`src/rtl/bpsk_pkg.sv`:
```
// Shared definitions for the UART-to-BPSK framing path: sync marker,
// frame controller states and error cause encodings.
package bpsk_pkg;

    localparam logic [7:0] SYNC_BYTE_DEFAULT = 8'hA5;

    // Payload length field width; also sets pkt_len and index widths.
    localparam int LEN_W = 5;

    typedef enum logic [2:0] {
        ST_IDLE    = 3'd0,
        ST_LEN     = 3'd1,
        ST_PAYLOAD = 3'd2,
        ST_CHECK   = 3'd3,
        ST_SEND    = 3'd4
    } state_e;

    localparam logic [1:0] ERR_NONE    = 2'd0;
    localparam logic [1:0] ERR_LEN     = 2'd1;
    localparam logic [1:0] ERR_SUM     = 2'd2;
    localparam logic [1:0] ERR_TIMEOUT = 2'd3;

endpackage

```
`src/rtl/packet_ram.sv`:
```
// Payload storage: single synchronous write port, asynchronous read port.
module packet_ram #(
    parameter int DEPTH  = 16,
    parameter int ADDR_W = 4
) (
    input  logic              clk,
    input  logic              wr_en,
    input  logic [ADDR_W-1:0] wr_addr,
    input  logic [7:0]        wr_data,
    input  logic [ADDR_W-1:0] rd_addr,
    output logic [7:0]        rd_data
);

    logic [7:0] mem [DEPTH];

    always_ff @(posedge clk) begin
        if (wr_en) begin
            mem[wr_addr] <= wr_data;
        end
    end

    assign rd_data = mem[rd_addr];

endmodule

```
`src/rtl/packet_buffer_ctrl.sv`:
```
// Frame receiver: collects SYNC/LEN/payload/checksum bytes from a UART
// deserializer, verifies them and streams the payload toward the modulator.
module packet_buffer_ctrl
    import bpsk_pkg::*;
#(
    parameter logic [7:0] SYNC_BYTE      = SYNC_BYTE_DEFAULT,
    parameter int         MAX_LEN        = 16,
    parameter int         TIMEOUT_CYCLES = 50000
) (
    input  logic       clk,
    input  logic       rst,
    input  logic [7:0] uart_word,
    input  logic       uart_ready,
    output logic [7:0] tx_data,
    output logic       tx_valid,
    input  logic       tx_ready,
    output logic       tx_last,
    output logic [4:0] pkt_len,
    output logic       err_pulse,
    output logic [1:0] err_code,
    output logic       busy,
    output logic [2:0] state_dbg
);

    localparam int AW    = (MAX_LEN > 1) ? $clog2(MAX_LEN) : 1;
    localparam int TMO_W = $clog2(TIMEOUT_CYCLES + 1);

    // tx handshake: a byte transfers on a rising clk edge where tx_valid and
    // tx_ready are both high; tx_data/tx_last hold while tx_valid & !tx_ready.

    state_e           state;
    logic             sync_ff1;
    logic             sync_ff2;
    logic             ready_prev;
    logic             byte_stb;
    logic [LEN_W-1:0] len;
    logic [LEN_W-1:0] idx;
    logic [LEN_W-1:0] rd_idx;
    logic [7:0]       sum;
    logic [TMO_W-1:0] tmo_cnt;
    logic             in_frame;
    logic             tmo_hit;
    logic             err_pulse_q;
    logic [1:0]       err_code_q;
    logic             wr_en;
    logic [7:0]       rd_data;
    logic             last_byte;

    assign byte_stb  = sync_ff2 & ~ready_prev;
    assign in_frame  = (state == ST_LEN) || (state == ST_PAYLOAD) || (state == ST_CHECK);
    assign tmo_hit   = in_frame && !byte_stb && (tmo_cnt == TMO_W'(TIMEOUT_CYCLES - 1));
    assign wr_en     = (state == ST_PAYLOAD) && byte_stb;
    assign last_byte = (rd_idx == len - LEN_W'(1));

    packet_ram #(
        .DEPTH (MAX_LEN),
        .ADDR_W(AW)
    ) u_ram (
        .clk    (clk),
        .wr_en  (wr_en),
        .wr_addr(idx[AW-1:0]),
        .wr_data(uart_word),
        .rd_addr(rd_idx[AW-1:0]),
        .rd_data(rd_data)
    );

    // Inter-byte gap counter; only meaningful while a frame is being received.
    always_ff @(posedge clk) begin
        if (rst || !in_frame || byte_stb) begin
            tmo_cnt <= '0;
        end else begin
            tmo_cnt <= tmo_cnt + TMO_W'(1);
        end
    end

    always_ff @(posedge clk) begin
        if (rst) begin
            state       <= ST_IDLE;
            sync_ff1    <= 1'b0;
            sync_ff2    <= 1'b0;
            ready_prev  <= 1'b0;
            len         <= '0;
            idx         <= '0;
            rd_idx      <= '0;
            sum         <= '0;
            err_pulse_q <= 1'b0;
            err_code_q  <= ERR_NONE;
        end else begin
            sync_ff1    <= uart_ready;
            sync_ff2    <= sync_ff1;
            ready_prev  <= sync_ff2;
            err_pulse_q <= 1'b0;
            if (tmo_hit) begin
                state       <= ST_IDLE;
                err_pulse_q <= 1'b1;
                err_code_q  <= ERR_TIMEOUT;
            end else begin
                unique case (state)
                    ST_IDLE: begin
                        if (byte_stb && uart_word == SYNC_BYTE) begin
                            state <= ST_LEN;
                        end
                    end
                    ST_LEN: begin
                        if (byte_stb) begin
                            if (uart_word == 8'd0 || uart_word > 8'(MAX_LEN)) begin
                                state       <= ST_IDLE;
                                err_pulse_q <= 1'b1;
                                err_code_q  <= ERR_LEN;
                            end else begin
                                len   <= uart_word[LEN_W-1:0];
                                sum   <= '0;
                                idx   <= '0;
                                state <= ST_PAYLOAD;
                            end
                        end
                    end
                    ST_PAYLOAD: begin
                        if (byte_stb) begin
                            sum <= sum + uart_word;
                            idx <= idx + LEN_W'(1);
                            if (idx == len - LEN_W'(1)) begin
                                state <= ST_CHECK;
                            end
                        end
                    end
                    ST_CHECK: begin
                        if (byte_stb) begin
                            if (uart_word == sum) begin
                                rd_idx <= '0;
                                state  <= ST_SEND;
                            end else begin
                                state       <= ST_IDLE;
                                err_pulse_q <= 1'b1;
                                err_code_q  <= ERR_SUM;
                            end
                        end
                    end
                    ST_SEND: begin
                        // Incoming bytes are dropped here; only the handshake moves us.
                        if (tx_ready) begin
                            if (last_byte) begin
                                state <= ST_IDLE;
                            end else begin
                                rd_idx <= rd_idx + LEN_W'(1);
                            end
                        end
                    end
                    default: state <= ST_IDLE;
                endcase
            end
        end
    end

    assign tx_valid  = (state == ST_SEND);
    assign tx_data   = tx_valid ? rd_data : 8'h00;
    assign tx_last   = tx_valid && last_byte;
    assign pkt_len   = (state == ST_PAYLOAD || state == ST_CHECK || state == ST_SEND) ? len : 5'd0;
    assign err_pulse = err_pulse_q;
    assign err_code  = err_code_q;
    assign busy      = (state != ST_IDLE);
    assign state_dbg = state;

endmodule

```
`config.mk`:
```
export PLATFORM = ihp-sg13g2
export DESIGN_NAME = packet_buffer_ctrl
export DESIGN_NICKNAME = d
export VERILOG_FILES = /design/src/rtl/bpsk_pkg.sv /design/src/rtl/packet_ram.sv /design/src/rtl/packet_buffer_ctrl.sv
export SDC_FILE = /design/constraint.sdc
export NUM_CORES = 1
export LEC_CHECK = 0
export ABC_AREA = 1
export BUFFER_PORTS_ARGS = -buffer_cell sg13g2_buf_2
export CAP_MARGIN = 20
export CORE_UTILIZATION = 35
export DETAILED_ROUTE_END_ITERATION = 10
export PLACE_DENSITY = 0.62
export SLEW_MARGIN = 5
export SYNTH_ARGS = -nofsm -noshare
export SYNTH_HDL_FRONTEND = slang
export SYNTH_HIERARCHICAL = 1
export SYNTH_SLANG_ARGS = --single-unit
```
`constraint.sdc`:
```
create_clock -name clk -period 1.7 [get_ports clk]
set_input_delay 0.17 -clock clk [delete_from_list [all_inputs] [get_ports clk]]
set_output_delay 0.17 -clock clk [all_outputs]
set_load 0.02 [all_outputs]
```
==> flow_summary.ini, run 1 <==
[run_status]
status = complete, but fails checks
violations = max-fanout violations

[place]
dpl.hpwl_mm = 24.8
io_buffers = 33
post-place-ws_ns = 0.0256
gp_congestion = 0.496
dpl-instance-area_um2 = 18500

[cells_and_area]
finalNetCount = 1459
final_util = 0.446
fin_area_um2 = 20800
seq_area_um2 = 8630
final_common_cell = nand2_1
drive_gt1_frac = 0.140
multi_input_area_um2 = 6920
n_fill_cell = 2903
antennaDiodeCount = 0
layout_common_cells = 256 x nand2_1, 176 x tiehi, 174 x dfrbpq_1, 127 x o21ai_1, 100 x nand3_1
syn2layout_area_growth_pct = 25.7

[logic_synthesis]
yosysSeqAreaShare = 0.520
synth_cells = 1112
syn_area_per_cell_um2 = 14.9
yosysUniqueCellTypes = 30
synth.cell_area_um2 = 16600
synth_seq_cells = 176
synthFlopType = dfrbpq_1
ys_warn_count = 4

[detailed_routing]
wl_mm = 32.8
viasPerCell = 5.44
drt_iter0_drc = 310
num_vias = 7941
drcViolationCount = 0
wire_per_inst_um = 22.4
dr.pass1.iters = 4
ant_nets = 0

[timing]
finClkSkew_ns = 0.00491
hold_viol = 0
fmax_mhz = 596
final-setup-viol-count = 0
finalMaxSlewViolations = 0
maxSlewHeadroom = 0.863
timing.hold.ws_ns = 0.0262
worstMarginPinSlew_ns = 0.343
period_minus_slack_ns = 1.68
setup_slack_ns = 0.0214
drv_fanout = 1
rsz0062_at_grt = true
finalCritPeriodShare = 0.987

[global_route]
grt_pass1_vias = 7930
grt_max_degree = 17
grt_pass1_wl_mm = 51.4
grt_overflow = 0
grt_use_total = 0.0681
antenna_found_initial = 0

[clock_tree]
htreeDepth = 5
cts_tree = done
cts.sinks = 176
clockBufferDepth = 3
path_clk_slew_ns = 0.03
cts_buffers = 49
root_buffer = buf_8
clk_latency_ns = 0.37

[die]
io_pins = 34
die_h_um = 253
num_rows = 57
initial_utilization = 0.355
dieWidth_um = 253
coreArea_um2 = 46700
die-area_um2 = 63800
tap_cells = 0

[run]
drv_cap = 0

[setup_path]
cp.required_ns = 1.53
critPathMaxFanout = 7
worst_setup_path_start_kind = flip-flop
cp-end-kind = primary output
critical_path_arrival_ns = 1.51
crit_type = reg -> out

[pwr]
powerDensity_nw_per_um2 = 457
vdd_drop_max_mv = 8.56
fin_total_pwr_mw = 9.53
p_leak_nw = 1740

[hold_path]
hold_path.class = in -> reg
[kinds of logic after synthesis]
family	share of synthesized area
AOI/OAI and AO/OA	0.0996
and+or+nand+nor	0.295
other	0.000875
DFF	0.520
buffers and inverters	0.0671
xor gates and xnor gates	0.0175
[metal layers]
metal	routed length, um	part of all wire	track usage	vias to the layer above
Metal1	-	-	-	4250
Metal2	17500	0.53	0.167	3579
Metal3	14600	0.45	0.111	112
Metal4	640	0.020	0	0
Metal5	0	0	0	-
[flip-flops by register name, summed over array words and instances, names as in the netlist]
register	flops
ready_prev	1
err_pulse	1
u_ram/mem	128
err_code	2
sync_ff1	1
state_dbg	3
tmo_cnt	16
idx	5
rd_idx	5
len	5
sum	8
sync_ff2	1
[worst max-delay path: stages, from the launching register on]
cell	delay, ns
dfrbpq_2	0.25
buf_8	0.11
buf_2	0.12
nand2_1	0.06
nand3_1	0.05
nand3_1	0.11
nand2_1	0.07
nand2_1	0.08
nand2_2	0.06
nor2b_2	0.12
buf_8	0.10
[cell type report]
type                            instances  share of cell area
Timing Repair Buffer                  165              0.0922
Sequential cell                       176               0.414
Tie cell                              176              0.0613
Multi-Input combinational cell        792               0.332
Clock buffer                           49              0.0721
Clock inverter                         16             0.00418
Inverter                               87              0.0245
[power by group]
group | switching (mW) | total, mW | internal (mW)
logic | 0.122 | 0.153 | 0.0312
clock network | 1.38 | 4.21 | 2.82
registers | 0.00119 | 5.17 | 5.17
[stage by stage]
stage,setup TNS [ns],cells
after floorplan,0,1286
after global placement,0,1372
after detailed placement,0,1372
after CTS,-0.0748,1445
after global routing,-0.703,1461
final,0,1461
[synthesized netlist by cell type (5+ instances only)]
cell type,count,share of area
nand3_1,100,0.055
nand3b_1,7,0.0054
nor2_2,8,0.0053
xor2_1,10,0.0088
xnor2_1,10,0.0088
and2_1,6,0.0033
nand2_2,23,0.015
nor3_1,25,0.014
buf_1,13,0.0057
nand2b_1,43,0.024
nor4_1,7,0.0046
inv_1,81,0.027
dfrbpq_1,176,0.52
nand2_1,264,0.12
nor2b_2,5,0.0038
a21oi_1,52,0.028
nor2b_1,17,0.0093
buf_4,16,0.014
o21ai_1,127,0.069
nor2_1,78,0.034
buf_2,22,0.012
[worst paths after layout]
kind / start / end / slack, ns / cells past startpoint
setup reg to reg: state_dbg[2] / rd_idx[2] / 0.11 / 10
hold reg to reg: sync_ff2 / ready_prev / 0.26 / 2
setup / recovery: rd_idx[2] / tx_data[0] / 0.02 / 10
hold / removal: uart_word[0] / len[0] / 0.03 / 3
[what timing repair did]
| item | CTS | global route |
|---|---|---|
| setup endpoints to repair | 9 | 95 |
| setup buffers | 5 | 15 |
| endpoints found under the hold margin | 2 | 1 |
| pin swaps | 9 | 34 |
| hold buffers | 3 | 1 |
| gates resized for setup | 36 | 53 |
Note: power is estimated with default switching activity, not from simulation.
==> run 2, diff against run 1 <==
--- a/config.mk
+++ b/config.mk
@@ -5,7 +5,6 @@
 export SDC_FILE = /design/constraint.sdc
 export NUM_CORES = 1
 export LEC_CHECK = 0
-export ABC_AREA = 1
 export BUFFER_PORTS_ARGS = -buffer_cell sg13g2_buf_2
 export CAP_MARGIN = 20
 export CORE_UTILIZATION = 35
==> run 2 against run 1 <==
Effect of this change:
- the run still ends with max-fanout violations unresolved
- routed wire length fell by 9.5%
- global-route usage is 0.72 points lower
- sequential share of layout area grew 1.6 points
- final cell count is 27% lower
- clock skew rose by 0.0053 ns
- synthesized area grew 0.67%
- fmax grew 2.5%
- power is 4.7% higher
- cell area decreased by 3.6%
- worst setup slack gained 0.041 ns
- count of clock-buffer cells in the layout unchanged
- via count decreased by 22%
- critical path type unchanged
- highest routed layer is now Metal5
==> flow_summary.ini, run 2 <==
[setup_path]
critPathMaxStageDelay_ns = 0.23
cpMostUsedCell = buf_2
cpLargestDelayFamily = buffers and inverters
path_buf_inv = 3
cp_cell_sequence = buf_16 > buf_2 > mux4_1 > a22oi_1 > nand2_1 > and2_1 > buf_2
worst_setup_path_start_kind = flip-flop
critical_path_arrival_ns = 1.47
cp-end-kind = primary output
cp.required_ns = 1.53
critPathSlowestCell = dfrbpq_2
crit_type = reg -> out
critPathMaxFanout = 6

[logic_synthesis]
synth_comb_area_leader = multiplexers
synthFlopType = dfrbpq_1
synthXorXnorAreaFrac = 0.0287
synth_seq_cells = 176
yosysTopAreaCell = dfrbpq_1
yosysUniqueCellTypes = 36
synth_common_cells = 176 x dfrbpq_1, 134 x mux2_1, 56 x nor2_1, 33 x and2_1
yosysSeqAreaShare = 0.517
synth_cells = 765
synth.area.mux_share = 0.228
synth.most_common_cell = dfrbpq_1
netlist_top_cells_area = dfrbpq_1 52%, mux2_1 15%, mux4_1 7.3%
ys_warn_count = 4
synth.cell_area_um2 = 16700
synth_top_area_frac = 0.517
synth_compound_area_frac = 0.0396
synth-simple-area-share = 0.133
syn_area_per_cell_um2 = 21.8

[pwr]
powerDensity_nw_per_um2 = 497
fin_total_pwr_mw = 9.98
p_leak_nw = 1800
vdd_drop_max_mv = 4.01

[timing]
drv_fanout = 1
setup_tns_ns = 0
fmax_mhz = 611
timing.hold.ws_ns = 0.0741
hold_viol = 0
final-setup-viol-count = 0
setup_slack_ns = 0.0625
finalCritPeriodShare = 0.963
rsz0062_at_grt = true
finClkSkew_ns = 0.0102
finalMaxSlewViolations = 0
period_minus_slack_ns = 1.64
worstMarginPinSlew_ns = 0.297
maxSlewHeadroom = 0.881

[global_route]
grt_overflow = 0
antenna_found_initial = 0
grt_pass1_vias = 6541
grt_max_degree = 17
grt_pass1_wl_mm = 45.4
grt_use_total = 0.0608

[detailed_routing]
metal4_length_um = 434
highest_layer = Metal5
dr_wl_metal3_mm = 13.2
wl_metal2_mm = 16.0
viasPerCell = 5.77
ant_nets = 0
drcViolationCount = 0
num_vias = 6184
wire_per_inst_um = 27.7
wl_mm = 29.6
dr.pass1.iters = 4
drt_iter0_drc = 235

[die]
tap_cells = 0
coreArea_um2 = 47000
io_pins = 34
die_h_um = 253
initial_utilization = 0.356
dieWidth_um = 253
die-area_um2 = 64200
num_rows = 57

[place]
dpl.hpwl_mm = 21.3
post-place-ws_ns = 0.185
gp_congestion = 0.492
dpl-instance-area_um2 = 18100
io_buffers = 33

[clock_tree]
clk_latency_ns = 0.37
clockBufferDepth = 3
root_buffer = buf_8
cts.sinks = 176
cts_tree = done
htreeDepth = 5
cts_buffers = 49
path_clk_slew_ns = 0.03

[cells_and_area]
reg.largest.list = u_ram/mem: 128 flops, tmo_cnt: 16 flops, sum: 8 flops
final_common_cell = tiehi
finalNetCount = 1069
n_fill_cell = 2747
layout_common_cells = 176 x tiehi, 173 x dfrbpq_1, 134 x mux2_1, 61 x buf_1, 55 x nor2_1
drive_gt1_frac = 0.134
antennaDiodeCount = 0
regMostFlops = u_ram/mem
syn2layout_area_growth_pct = 20.4
fin_area_um2 = 20100
largest_reg_flops = 128

[run]
drv_cap = 0

[run_status]
violations = max-fanout violations
status = complete, but fails checks

[hold_path]
hold_path.class = in -> reg
==> run 2: changes by cell type in the layout (fill, tap and decap cells not counted), sizes merged, moves of 39 or more <==
cell / before / now
o21ai: 127 / 15
nand2: 287 / 32
nand3: 100 / 16
inv: 103 / 35
mux2: 0 / 142
a21oi: 53 / 14
==> run 2: power breakdown <==
part           switching, mW  internal, mW  total (mW)
logic                  0.121        0.0337       0.154
registers           0.000732          5.61        5.61
clock network           1.40          2.82        4.22
==> run 2: cells by family after synthesis <==
family                 after synthesis
AO/OA/AOI/OAI                       62
multiplexers                       174
flip-flops                         176
XOR/XNOR                            33
AND/OR/NAND/NOR                    237
other                                2
buffers and inverters               81
==> run 2: final cells by class <==
type	instances	area (um^2)	area share
repair buffers	129	1310	0.0653
tie cells	176	1280	0.0636
flip-flops and latches	176	8630	0.429
multi-input cells	506	7190	0.358
clock buffers	49	1500	0.0748
inverters	19	103	0.00515
clock inverters	16	87.1	0.00433
==> run 2: final timing paths <==
| check | from | end | slack, ns | cells past startpoint |
|---|---|---|---|---|
| hold / removal | uart_word[0] | sum[0] | 0.07 | 3 |
| setup / recovery | rd_idx[2] | tx_data[0] | 0.06 | 7 |
| hold reg to reg | sync_ff1 | sync_ff2 | 0.27 | 1 |
| setup reg to reg | state_dbg[2] | u_ram/mem[0][7] | 0.20 | 7 |
==> run 2: per-stage QoR <==
step / cells / util
final: 1071 / 0.428
after global routing: 1071 / 0.428
after CTS: 1058 / 0.422
after detailed placement: 991 / 0.386
after global placement: 991 / 0.386
after floorplan: 939 / -
==> run 2: tightest hold or removal path: stages <==
cell	delay [ns]
buf_2	0.11
nand3b_1	0.06
a21oi_1	0.06
==> run 2: repair_timing <==
action | 4_1_cts | 5_1_grt
setup endpoints to repair | 9 | 8
gates resized for setup | 10 | 21
gates cloned | 0 | 0
pin swaps | 1 | 7
hold buffers | 1 | 0
endpoints found under the hold margin | 1 | 0
setup buffers | 1 | 13
==> run 2: layer usage <==
metal / vias to the layer above / GRT usage
Metal5: - / 0
Metal4: 4 / 0
Metal3: 89 / 0.100
Metal2: 2772 / 0.148
Metal1: 3319 / -
